<file path="config.mk">
export PLATFORM = ihp-sg13g2
export DESIGN_NAME = sm83_cb_exec
export DESIGN_NICKNAME = d
export VERILOG_FILES = /design/src/rtl/sm83_cb_exec.sv
export SDC_FILE = /design/constraint.sdc
export NUM_CORES = 1
export LEC_CHECK = 0
export ABC_CLOCK_PERIOD_IN_PS = 1050
export BUFFER_PORTS_ARGS = -buffer_cell sg13g2_buf_2
export CORE_MARGIN = 20
export CORE_UTILIZATION = 40
export CTS_CLUSTER_DIAMETER = 100
export DETAILED_ROUTE_END_ITERATION = 16
export PLACE_DENSITY = 0.77
export SYNTH_ARGS = -nofsm -noshare
export SYNTH_HDL_FRONTEND = slang
export SYNTH_SLANG_ARGS = --single-unit
</file>
<file path="constraint.sdc">
create_clock -name clk -period 1.05 [get_ports clk]
set_input_delay 0 -clock clk [delete_from_list [all_inputs] [get_ports clk]]
set_output_delay 0 -clock clk [all_outputs]
set_load 0.01 [all_outputs]
</file>
<file path="src/rtl/sm83_cb_exec.sv">
// SM83 CB-prefix sequencer: decodes the opcode, sources the operand from a
// register or (HL), drives the external ALU and writes result and flags back.
`timescale 1ns/1ps
package sm83_pkg;
    localparam int unsigned DATA_W = 8;

    typedef logic [DATA_W-1:0] data_t;

    typedef struct packed {
        logic       z;
        logic       n;
        logic       h;
        logic       c;
        logic [3:0] rsvd;
    } flags_t;

    typedef enum logic [5:0] {
        ALU_NOP   = 6'd0,
        ALU_RLC   = 6'd8, ALU_RRC, ALU_RL, ALU_RR, ALU_SLA, ALU_SRA, ALU_SWAP, ALU_SRL,
        ALU_BIT_0, ALU_BIT_1, ALU_BIT_2, ALU_BIT_3, ALU_BIT_4, ALU_BIT_5, ALU_BIT_6, ALU_BIT_7,
        ALU_RES_0, ALU_RES_1, ALU_RES_2, ALU_RES_3, ALU_RES_4, ALU_RES_5, ALU_RES_6, ALU_RES_7,
        ALU_SET_0, ALU_SET_1, ALU_SET_2, ALU_SET_3, ALU_SET_4, ALU_SET_5, ALU_SET_6, ALU_SET_7
    } alu_op_t;
endpackage

module sm83_cb_exec
    import sm83_pkg::*;
(
    input  logic        clk,
    input  logic        rst_n,
    input  logic        start_i,
    input  logic [7:0]  cb_opcode_i,
    output logic        busy_o,
    output logic        done_o,
    output logic [2:0]  reg_rd_sel_o,
    input  data_t       reg_rd_data_i,
    output logic        reg_wr_en_o,
    output logic [2:0]  reg_wr_sel_o,
    output data_t       reg_wr_data_o,
    input  flags_t      flags_in_i,
    output logic        flags_wr_en_o,
    output flags_t      flags_out_o,
    input  logic [15:0] hl_i,
    output alu_op_t     alu_op_o,
    output data_t       alu_op1_o,
    output data_t       alu_op2_o,
    output flags_t      alu_in_flags_o,
    input  data_t       alu_result_i,
    input  flags_t      alu_flags_i,
    output logic [15:0] mem_addr_o,
    output logic        mem_rd_req_o,
    input  logic        mem_rd_valid_i,
    input  data_t       mem_rd_data_i,
    output logic        mem_wr_req_o,
    output data_t       mem_wr_data_o,
    input  logic        mem_wr_ack_i
);
    localparam int unsigned ADDR_W  = 16;
    localparam logic [1:0]  CLS_BIT = 2'b01;
    localparam logic [2:0]  SEL_HL  = 3'd6;

    typedef enum logic [2:0] {S_IDLE, S_EXEC, S_MEM_RD, S_MEM_EXEC, S_MEM_WR} state_t;

    state_t              state_q, state_d;
    alu_op_t             op_q, op_d;
    logic [1:0]          cls_q, cls_d;
    logic [2:0]          sel_q, sel_d;
    logic [ADDR_W-1:0]   hl_q, hl_d;
    data_t               rd_data_q, rd_data_d;
    data_t               wr_data_q, wr_data_d;

    logic   is_bit;
    logic   wr_flags;
    flags_t merged_flags;
    logic   unused_alu_bits;

    assign is_bit          = (cls_q == CLS_BIT);
    assign wr_flags        = ~cls_q[1];
    assign unused_alu_bits = ^{alu_flags_i.n, alu_flags_i.h, alu_flags_i.rsvd};

    // BIT keeps the incoming carry and forces H; shifts take Z/C from the ALU
    always_comb begin
        merged_flags      = '0;
        merged_flags.z    = alu_flags_i.z;
        merged_flags.h    = is_bit;
        merged_flags.c    = is_bit ? flags_in_i.c : alu_flags_i.c;
    end

    always_ff @(posedge clk) begin
        if (!rst_n) begin
            state_q   <= S_IDLE;
            op_q      <= ALU_NOP;
            cls_q     <= '0;
            sel_q     <= '0;
            hl_q      <= '0;
            rd_data_q <= '0;
            wr_data_q <= '0;
        end else begin
            state_q   <= state_d;
            op_q      <= op_d;
            cls_q     <= cls_d;
            sel_q     <= sel_d;
            hl_q      <= hl_d;
            rd_data_q <= rd_data_d;
            wr_data_q <= wr_data_d;
        end
    end

    always_comb begin
        state_d   = state_q;
        op_d      = op_q;
        cls_d     = cls_q;
        sel_d     = sel_q;
        hl_d      = hl_q;
        rd_data_d = rd_data_q;
        wr_data_d = wr_data_q;
        case (state_q)
            S_IDLE: begin
                if (start_i) begin
                    // class 0..3 maps onto the shift/BIT/RES/SET blocks of the op encoding
                    op_d    = alu_op_t'({3'(cb_opcode_i[7:6]) + 3'd1, cb_opcode_i[5:3]});
                    cls_d   = cb_opcode_i[7:6];
                    sel_d   = cb_opcode_i[2:0];
                    hl_d    = hl_i;
                    state_d = (cb_opcode_i[2:0] == SEL_HL) ? S_MEM_RD : S_EXEC;
                end
            end
            S_EXEC: state_d = S_IDLE;
            S_MEM_RD: begin
                if (mem_rd_valid_i) begin
                    rd_data_d = mem_rd_data_i;
                    state_d   = S_MEM_EXEC;
                end
            end
            S_MEM_EXEC: begin
                if (is_bit) begin
                    state_d = S_IDLE;
                end else begin
                    wr_data_d = alu_result_i;
                    state_d   = S_MEM_WR;
                end
            end
            S_MEM_WR: if (mem_wr_ack_i) state_d = S_IDLE;
            default:  state_d = S_IDLE;
        endcase
    end

    always_comb begin
        busy_o        = (state_q != S_IDLE);
        done_o        = 1'b0;
        reg_wr_en_o   = 1'b0;
        reg_wr_sel_o  = sel_q;
        reg_wr_data_o = '0;
        flags_wr_en_o = 1'b0;
        flags_out_o   = '0;
        alu_op_o      = ALU_NOP;
        alu_op1_o     = '0;
        mem_addr_o    = '0;
        mem_rd_req_o  = 1'b0;
        mem_wr_req_o  = 1'b0;
        case (state_q)
            S_EXEC: begin
                alu_op_o      = op_q;
                alu_op1_o     = reg_rd_data_i;
                reg_wr_en_o   = ~is_bit;
                reg_wr_data_o = is_bit ? data_t'(0) : alu_result_i;
                flags_wr_en_o = wr_flags;
                flags_out_o   = wr_flags ? merged_flags : flags_t'(0);
                done_o        = 1'b1;
            end
            S_MEM_RD: begin
                mem_addr_o   = hl_q;
                mem_rd_req_o = 1'b1;
            end
            S_MEM_EXEC: begin
                mem_addr_o    = hl_q;
                alu_op_o      = op_q;
                alu_op1_o     = rd_data_q;
                flags_wr_en_o = wr_flags;
                flags_out_o   = wr_flags ? merged_flags : flags_t'(0);
                done_o        = is_bit;
            end
            S_MEM_WR: begin
                mem_addr_o   = hl_q;
                mem_wr_req_o = 1'b1;
                done_o       = mem_wr_ack_i;
            end
            default: ;
        endcase
    end

    assign reg_rd_sel_o   = sel_q;
    assign alu_op2_o      = '0;
    assign alu_in_flags_o = flags_in_i;
    assign mem_wr_data_o  = wr_data_q;

endmodule

</file>
==> qor.yml, run 1 <==
crit_path_start: "state_q[1]"
clk_pin_slew_worst_paths_ns: 0.04
setup_ws_ns: 0.0109
start_kind: "flop"
dpl.hpwl_um: 9670
max_freq_mhz: 962
max_cap_viol_count: 0
vias: 2630
min_from: "flags_in_i[7]"
nNetsFinal: 598
floorplan.initialDensity: 0.422
drv_slew: 0
grt_pass1_vias: 2773
core.rowCount: 28
setup_tns_ns: 0
status: "finished, final reports clean"
worst_pin_slew_ns: 0.209
grt_first_pass_wirelength_um: 18100
hold_violations: 0
antenna_found_initial: 0
ys_ff_latch: 46
intPower_uw: 3190
ir_drop_v: 0.0103
drc: 0
synth_cells: 322
setup_viol: 0
fillers: 641
seq_area_um2: 2260
combPwrFrac: 0.191
dp_slack_ns: 0.0455
power_frac_seq: 0.634
clockBufferDepth: 2
grt_start_max_net_pins: 9
synth_area_um2: 4930
grt_use_total: 0.0718
cts_sinks: 46
drive_gt1_frac: 0.306
critPathArrivalTime_ns: 1.04
port-buffer-count: 117
ant_nets: 0
yosys_warnings: 1
drv_fanout: 0
required_ns: 1.05
powerDensity_nw_per_um2: 568
p_clk_frac: 0.175
min_period_over_period: 0.990
yosysSeqAreaShare: 0.457
syn_avg_cell_area_um2: 15.3
ys.flop_type: "dfrbpq_1"
grt.overflow.total: 0
cts_tree: "done"
fin_crit_ns: 1.04
io_pins: 151
worstSetupPathType: "flop to output pin"
netlist_top_cells_area: "dfrbpq_1, and2_1, a21oi_1"
switchingPower_uw: 803
worstReg2RegStart: "state_q[1]"
rsz0062_at_grt: "true"
synth_top_area_cell: "dfrbpq_1"
finClkSkew_ns: 0.00526
post-synth-top-count-cell: "and2_1"
leakagePower_uw: 0.338
core_um2: 11700
synth.distinct_cells: 26
nWellTaps: 0
yosysTopAreaCellShare: 0.457
die_area_um2: 22800
viasPerCell: 4.97
first_pass_iters: 4
wl_um: 12400
slew_headroom: 0.916
die_h_um: 151
synth_common_cells: "and2_1, dfrbpq_1, buf_1"
die_x_um: 151
routedWlPerCell_um: 23.4
cts-htree-levels: 3
syn_to_final_growth_pct: 42.5
cts_inserted_buffers: 9
worstPathMaxFanout: 8
first_iter_violations: 129
critPathCaptureType: "output pin"
multiInputGateArea_um2: 2200
clockRootBuffer: "buf_4"
hp-class: "input pin to output pin"
diodes: 0
swShare: 0.201
gp_congestion: 0.547
clkLatencyLatePin_ns: 0.23
final cells by class:
| class | instances | share of cell area |
|---|---|---|
| clock buffer | 9 | 0.0186 |
| timing repair buffer | 189 | 0.281 |
| sequential | 46 | 0.322 |
| multi-input combinational | 219 | 0.312 |
| inverter | 5 | 0.00413 |
| clock inverter | 2 | 0.00155 |
| tie | 59 | 0.0609 |
critical path: stages, from the launching register on:
cell	delay (ns)
dfrbpq_2	0.22
buf_8	0.09
nor2_2	0.07
a21o_2	0.16
buf_8	0.10
and2_1	0.09
buf_2	0.08
per-layer routing:
layer / wire, um / GRT usage
Metal5: 0 / 0
Metal4: 258 / 0
Metal3: 5710 / 0.116
Metal2: 6420 / 0.178
flip-flops by register name (all words and copies together) (netlist names):
signal,cells
state_q,3
op_q,6
cls_q,2
mem_wr_data_o,8
hl_q,16
reg_rd_sel_o,3
rd_data_q,8
cell families (layout without fill, tap and decap cells):
family          Yosys count  in the layout  synth area share
mux                      18             18            0.0662
other cells               2             59           0.00294
flops                    46             46             0.457
xor+xnor                  1              1           0.00294
buf+inv                  55            205             0.102
compound gates           68             68             0.127
simple gates            132            132             0.242
power groups by stage:
stage | Clock (uW) | Sequential [uW] | Combinational, uW
after floorplan | 0 | 2550 | 453
after global placement | 0 | 2550 | 609
after detailed placement | 0 | 2560 | 622
after CTS | 728 | 2530 | 722
after global routing | 791 | 2540 | 836
final | 698 | 2530 | 762
cells in the final DEF (no fill, tap or decap):
cell type / instances
nor3_2: 1
nor3_1: 2
dfrbpq_1: 42
a221oi_1: 1
and3_1: 1
buf_2: 127
o21ai_1: 29
nand2b_1: 10
tiehi: 46
nand3b_1: 2
dfrbpq_2: 4
nand4_1: 1
inv_1: 6
buf_1: 27
nand3_1: 27
nor2b_2: 1
nand2_1: 10
buf_4: 11
buf_8: 8
a21oi_2: 2
nand2b_2: 1
mux2_1: 18
nor2_1: 2
nor2_2: 4
tielo: 13
or2_1: 3
and3_2: 1
a21oi_1: 35
xor2_1: 1
and2_1: 66
a21o_2: 1
inv_2: 1
dlygate4sd3_1: 25
path summary, 6_finish.rpt:
kind | end | slack [ns] | depth (start not counted)
max | mem_addr_o[10] | 0.01 | 6
min | alu_in_flags_o[7] | 0.000007 | 0
max reg2reg | rd_data_q[6] | 0.06 | 3
min reg2reg | op_q[4] | 0.30 | 2
timing repair:
action,in CTS,in global routing
hold buffers,25,0
gates resized for setup,20,18
gates cloned,0,0
hold endpoints to repair,26,0
setup buffers,1,8
pin swaps,2,6
endpoints found under the setup margin,33,58
stage by stage:
| stage | cell area [um^2] | hold WS [ns] | total power [uW] | utilization | instances |
|---|---|---|---|---|---|
| finish | 7030 | 0.00000748 | 3990 | 0.602 | 529 |
| global route | 7030 | 0.0000679 | 4160 | 0.602 | 529 |
| CTS | 6880 | 0.0000401 | 3980 | 0.589 | 521 |
| detailed placement | 6220 | 0.0000401 | 3180 | 0.533 | 484 |
| global placement | 6220 | 0.0000401 | 3160 | 0.533 | 484 |
| floorplan | 5350 | 0.0669 | 3000 | - | 379 |
(Power assumes the default switching activity.)
==> run 2: changes to the inputs <==
--- a/config.mk
+++ b/config.mk
@@ -5,13 +5,14 @@
 export SDC_FILE = /design/constraint.sdc
 export NUM_CORES = 1
 export LEC_CHECK = 0
+export ABC_AREA = 1
 export ABC_CLOCK_PERIOD_IN_PS = 1050
 export BUFFER_PORTS_ARGS = -buffer_cell sg13g2_buf_2
 export CORE_MARGIN = 20
 export CORE_UTILIZATION = 40
 export CTS_CLUSTER_DIAMETER = 100
 export DETAILED_ROUTE_END_ITERATION = 16
-export PLACE_DENSITY = 0.77
+export PLACE_DENSITY = 0.78
 export SYNTH_ARGS = -nofsm -noshare
 export SYNTH_HDL_FRONTEND = slang
 export SYNTH_SLANG_ARGS = --single-unit
==> qor.yml, run 2 <==
intPower_uw: 3510  # +10%
status: "finished, final reports clean"
setup_viol: 0  # unchanged
fin_cells: 555  # +4.9%
worstPathMaxFanout: 8  # unchanged
crit_path_start: "state_q[2]"
io_pins: 151  # unchanged
critPathArrivalTime_ns: 1.15  # +0.11 ns
floorplan.initialDensity: 0.427  # +0.00478
clkLatencyLatePin_ns: 0.23  # about the same
synth_cells: 322  # unchanged
setup_ws_ns: 0.00291  # -0.00799 ns
synth_comb_area_leader: "simple AND/OR/NAND/NOR gates"
setup_tns_ns: 0  # unchanged
fin_util: 0.653  # +0.0513
cts_tree: "done"
min_from: "flags_in_i[2]"
p_clk_frac: 0.152  # -0.023
max_freq_mhz: 955  # -0.76%
wl_metal3_um: 4750  # -17%
muxShareOfSynthArea: 0  # -0.0662
first_pass_iters: 4  # unchanged
ys_ff_latch: 46  # unchanged
ys.flop_type: "dfrbpq_1"
placed_cells: 485  # +0.21%
hold_violations: 0  # unchanged
synth_area_um2: 4700  # -4.6%
yosysSeqAreaShare: 0.479  # +0.0220
dp_slack_ns: 0.0380  # -0.00757 ns
cts_sinks: 46  # unchanged
synth_common_cells: "dfrbpq_1, nand2_1, nor2_1"
drive_gt1_frac: 0.398  # +0.0920
gp_congestion: 0.542  # -1.0%
die_x_um: 148  # -1.7%
wl_metal2_um: 7460  # +16%
hold_depth: 0  # unchanged
nWellTaps: 0  # unchanged
swShare: 0.231  # +0.0299
synth.distinct_cells: 22  # -15%
die_area_um2: 22000  # -3.4%
largest_register_ffs: 16  # unchanged
start_kind: "flop"
netlist_top_cells_area: "dfrbpq_1, nand2_1, a21oi_2"
nNetsFinal: 624  # +4.3%
hp-class: "input pin to output pin"
rrSetupSlack_ns: 0.003  # -0.06 ns
core.rowCount: 27  # -3.6%
leakagePower_uw: 0.290  # -14%
switchingPower_uw: 1060  # +32%
slew_headroom: 0.917  # about the same
first_iter_violations: 118  # -8.5%
synth_xor_area_frac: 0.00309  # +0.000142
diodes: 0  # unchanged
routedWlPerCell_um: 22.5  # -3.9%
worstSetupPathType: "flop to flop"
power_frac_seq: 0.581  # -0.053
dpl.hpwl_um: 9380  # -3.0%
synth_compound_area_frac: 0.0983  # -0.0286
final_cell_mix: "buf_2, tiehi, nand2_1, dfrbpq_1, dlygate4sd3_1"
grt.overflow.total: 0  # unchanged
drv_slew: 0  # unchanged
hold_path_end: "alu_in_flags_o[2]"
worstReg2RegStart: "state_q[2]"
fillers: 573  # -11%
cts-htree-levels: 3  # unchanged
powerDensity_nw_per_um2: 635  # +12%
syn_to_final_growth_pct: 53.0
viasPerCell: 4.66  # -6.2%
critPathCaptureType: "flop"
ir_drop_v: 0.00611  # -40%
final_common_cell: "buf_2"
max_cap_viol_count: 0  # unchanged
core_um2: 11000  # -5.7%
yosys_warnings: 1  # unchanged
port-buffer-count: 117  # unchanged
r2r_end: "hl_q[11]"
combPwrFrac: 0.267  # +0.076
drv_fanout: 0  # unchanged
grt_start_max_net_pins: 9  # unchanged
yosys.area_share.simple: 0.321  # +0.0788
die_h_um: 148  # -1.7%
clk_pin_slew_worst_paths_ns: 0.04  # about the same
min_period_over_period: 0.997  # +0.00761
synth_top_area_cell: "dfrbpq_1"
required_ns: 1.16  # +0.11 ns
worst_pin_slew_ns: 0.208  # -0.00159 ns
grt_use_total: 0.0763  # +0.00449
grt_pass1_vias: 2666  # -3.9%
finClkSkew_ns: 0.00295  # -0.00230 ns
yosysTopAreaCellShare: 0.479  # +0.0220
fin_crit_ns: 1.05  # +0.00799 ns
clockRootBuffer: "buf_4"
grt_first_pass_wirelength_um: 18400  # +2.1%
regMostFlops: "hl_q"
wl_um: 12500  # +0.78%
syn_avg_cell_area_um2: 14.6  # -4.6%
metal4_length_um: 275  # +6.6%
drc: 0  # unchanged
clockBufferDepth: 2  # unchanged
rsz0062_at_grt: "true"
cts_inserted_buffers: 9  # unchanged
vias: 2589  # -1.6%
ant_nets: 0  # unchanged
antenna_found_initial: 0  # unchanged
reg2regPathDepth: 6  # +3
-- run 2: changes by cell type in the layout (fill, tap and decap cells not counted), sizes merged, moves of 21 or more --
cell | previous run | this run
nor2b | 1 | 34
inv | 7 | 28
and2 | 66 | 0
nand2 | 10 | 69
nand3 | 27 | 5
nor2 | 6 | 46
-- run 2: worst max-delay path, cell delays in order, from the launching register on --
cell and delay, ns:
dfrbpq_2 0.22, buf_1 0.09, nor3_1 0.19, nand2_2 0.16, buf_2 0.15, nand2_1 0.07, a21oi_2 0.05
-- run 2: worst max path at each step --
stage               slack (ns)               end  depth (start not counted)
floorplan                 0.12          hl_q[10]                          6
global placement          0.05           hl_q[9]                          5
detailed placement        0.04          hl_q[11]                          5
CTS                      -0.03      alu_op1_o[5]                          5
global route             -0.10  reg_wr_data_o[3]                          9
finish                   0.003          hl_q[11]                          6
-- run 2: what timing repair did --
item,in CTS,in global routing
hold endpoints to repair,42,0
pin swaps,5,4
setup buffers,9,9
gates resized for setup,3,19
hold buffers,41,0
endpoints found under the setup margin,34,63
gates cloned,0,0
-- run 2: cell type report --
cell class | instances | area [um^2] | area share
Sequential cell | 46 | 2260 | 0.314
Timing Repair Buffer | 199 | 2170 | 0.302
Multi-Input combinational cell | 214 | 2030 | 0.282
Tie cell | 59 | 428 | 0.0595
Inverter | 26 | 165 | 0.0229
Clock buffer | 9 | 131 | 0.0182
Clock inverter | 2 | 10.9 | 0.00151
-- run 2: metal layers --
| layer | part of all wire | track usage |
|---|---|---|
| Metal2 | 0.60 | 0.218 |
| Metal3 | 0.38 | 0.101 |
| Metal4 | 0.022 | 0.000211 |
| Metal5 | 0 | 0 |
-- run 2: per-stage QoR --
stage               cell area [um^2]  total power (uW)  hold slack [ns]
finish                          7200              4570       0.00000825
global route                    7200              4770         0.000122
CTS                             7030              4520        0.0000401
detailed placement              6130              3680        0.0000401
global placement                6130              3640        0.0000401
floorplan                       5120              3280           0.0669
-- run 2: cell families after synthesis --
| logic type | after synthesis |
|---|---|
| xor gates and xnor gates | 1 |
| DFF | 46 |
| AOI/OAI and AO/OA | 39 |
| buffers and inverters | 60 |
| other | 2 |
| and+or+nand+nor | 174 |
-- run 2: power groups by stage --
stage | combinational, uW | sequential (uW) | clock, uW
after global placement | 963 | 2680 | 0
final | 1220 | 2660 | 694
after detailed placement | 994 | 2680 | 0
after global routing | 1330 | 2670 | 778
after CTS | 1140 | 2650 | 730
after floorplan | 608 | 2670 | 0
==> run 3: changes to the inputs <==
==> constraint.sdc (replaced) <==
create_clock -name clk -period 1.05 [get_ports clk]
set_input_delay 0 -clock clk [delete_from_list [all_inputs] [get_ports clk]]
set_output_delay 0 -clock clk [all_outputs]
set_load 0.05 [all_outputs]
==> qor.yml, run 3 (synthesis results as in run 2) <==
drc: 0  # unchanged
cts_inserted_buffers: 9  # unchanged
io_pins: 151  # unchanged
min_from: "flags_in_i[2]"
setup_tns_ns: -1.48  # -1.48 ns
routedWlPerCell_um: 23.3  # +3.8%
nWellTaps: 0  # unchanged
grt_use_total: 0.0780  # +0.00179
drv_fanout: 0  # unchanged
clockBufferDepth: 2  # unchanged
rrSetupSlack_ns: 0  # about the same
setup_ws_ns: -0.0807  # -0.0836 ns
core.rowCount: 27  # unchanged
first_iter_violations: 122  # +3.4%
ant_nets: 0  # unchanged
port-buffer-count: 117  # unchanged
diodes: 0  # unchanged
rsz0062_at_grt: "true"
clkLatencyLatePin_ns: 0.23  # about the same
largest_register_ffs: 16  # unchanged
floorplan.initialDensity: 0.427  # unchanged
leakagePower_uw: 0.277  # -4.6%
critPathArrivalTime_ns: 1.13  # -0.02 ns
core_um2: 11000  # unchanged
required_ns: 1.05  # -0.11 ns
setup_viol: 33  # +33
cts_sinks: 46  # unchanged
grt_start_max_net_pins: 9  # unchanged
start_kind: "flop"
finClkSkew_ns: 0.00786  # +0.00491 ns
final_common_cell: "buf_2"
wl_um: 13200  # +6.0%
worstPathMaxFanout: 8  # unchanged
grt_first_pass_wirelength_um: 19000  # +3.1%
cts_tree: "done"
syn_to_final_growth_pct: 65.9
nNetsFinal: 632  # +1.3%
antenna_found_initial: 0  # unchanged
worst_pin_slew_ns: 0.245  # +0.0370 ns
viasPerCell: 4.81  # +3.1%
vias: 2726  # +5.3%
min_period_over_period: 1.08  # +0.0796
clk_pin_slew_worst_paths_ns: 0.05  # about the same
die_h_um: 148  # unchanged
powerDensity_nw_per_um2: 665  # +4.7%
final_cell_mix: "buf_2, tiehi, nand2_1, dfrbpq_1, dlygate4sd3_1"
hold_violations: 0  # unchanged
drive_gt1_frac: 0.427  # +0.0286
dpl.hpwl_um: 9270  # -1.2%
grt_pass1_vias: 2761  # +3.6%
regMostFlops: "hl_q"
max_freq_mhz: 884  # -7.4%
first_pass_iters: 4  # unchanged
worstReg2RegStart: "state_q[2]"
status: "complete, but fails checks"
grt.overflow.total: 0  # unchanged
cts-htree-levels: 3  # unchanged
power.total_uw: 5190  # +14%
gp_congestion: 0.552  # +1.9%
drv_slew: 0  # unchanged
critPathCaptureType: "output pin"
die_area_um2: 22000  # unchanged
hold_depth: 0  # unchanged
slew_headroom: 0.902  # -0.0148
hp-class: "input pin to output pin"
ir_drop_v: 0.0105  # +72%
worstSetupPathType: "flop to output pin"
reg2regPathDepth: 6  # unchanged
clockRootBuffer: "buf_4"
max_cap_viol_count: 0  # unchanged
crit_path_start: "state_q[0]"
failed_checks: "negative setup slack"
die_x_um: 148  # unchanged
fin_crit_ns: 1.13  # +0.0836 ns
run 3: metal layers:
metal | routed length (um) | up-vias | global-route usage
Metal5 | 0 | - | 0
Metal4 | 188 | 0 | 0.000423
Metal3 | 5200 | 44 | 0.109
Metal2 | 7850 | 1230 | 0.216
Metal1 | - | 1452 | -
run 3: final timing paths:
kind,endpoint
max,alu_op1_o[2]
min,alu_in_flags_o[2]
max reg2reg,hl_q[5]
min reg2reg,hl_q[0]
run 3: area by class of cell:
class                      instances  area, um^2
fill                             505        3220
clock inverter                     2        10.9
clock buffer                      13         160
tie                               59         428
inverter                          26         172
sequential                        46        2260
timing repair buffer             207        2690
multi-input combinational        214        2090
run 3: stage by stage:
step	hold slack [ns]	worst slack, ns	utilization	instance area, um^2	cells
global placement	0.000199	0.0821	0.561	6190	487
detailed placement	0.000199	0.0308	0.561	6190	487
global route	0.000442	-0.165	0.708	7800	567
finish	0.0000436	-0.0807	0.708	7800	567
floorplan	0.0874	-0.0605	-	5160	379
CTS	0.000199	-0.0340	0.689	7600	556
run 3: power breakdown:
| part | internal, uW | total, uW | switching, uW |
|---|---|---|---|
| Sequential | 2590 | 2650 | 61.6 |
| Clock | 364 | 777 | 412 |
| Combinational | 765 | 1760 | 994 |
run 3: worst max-delay path, cell delays in order (launching register included):
cell      delay (ns)
dfrbpq_2        0.20
inv_2           0.03
nor2_2          0.10
inv_4           0.04
nor2_2          0.09
buf_4           0.14
nand2_1         0.06
o21ai_1         0.06
buf_4           0.17
run 3: repair_timing:
action                                 in CTS  in global routing
pin swaps                                   6                  7
gates resized for setup                    74                 20
setup endpoints to repair                  32                 73
endpoints found under the hold margin      42                  0
hold buffers                               41                  0
setup buffers                              13                 11
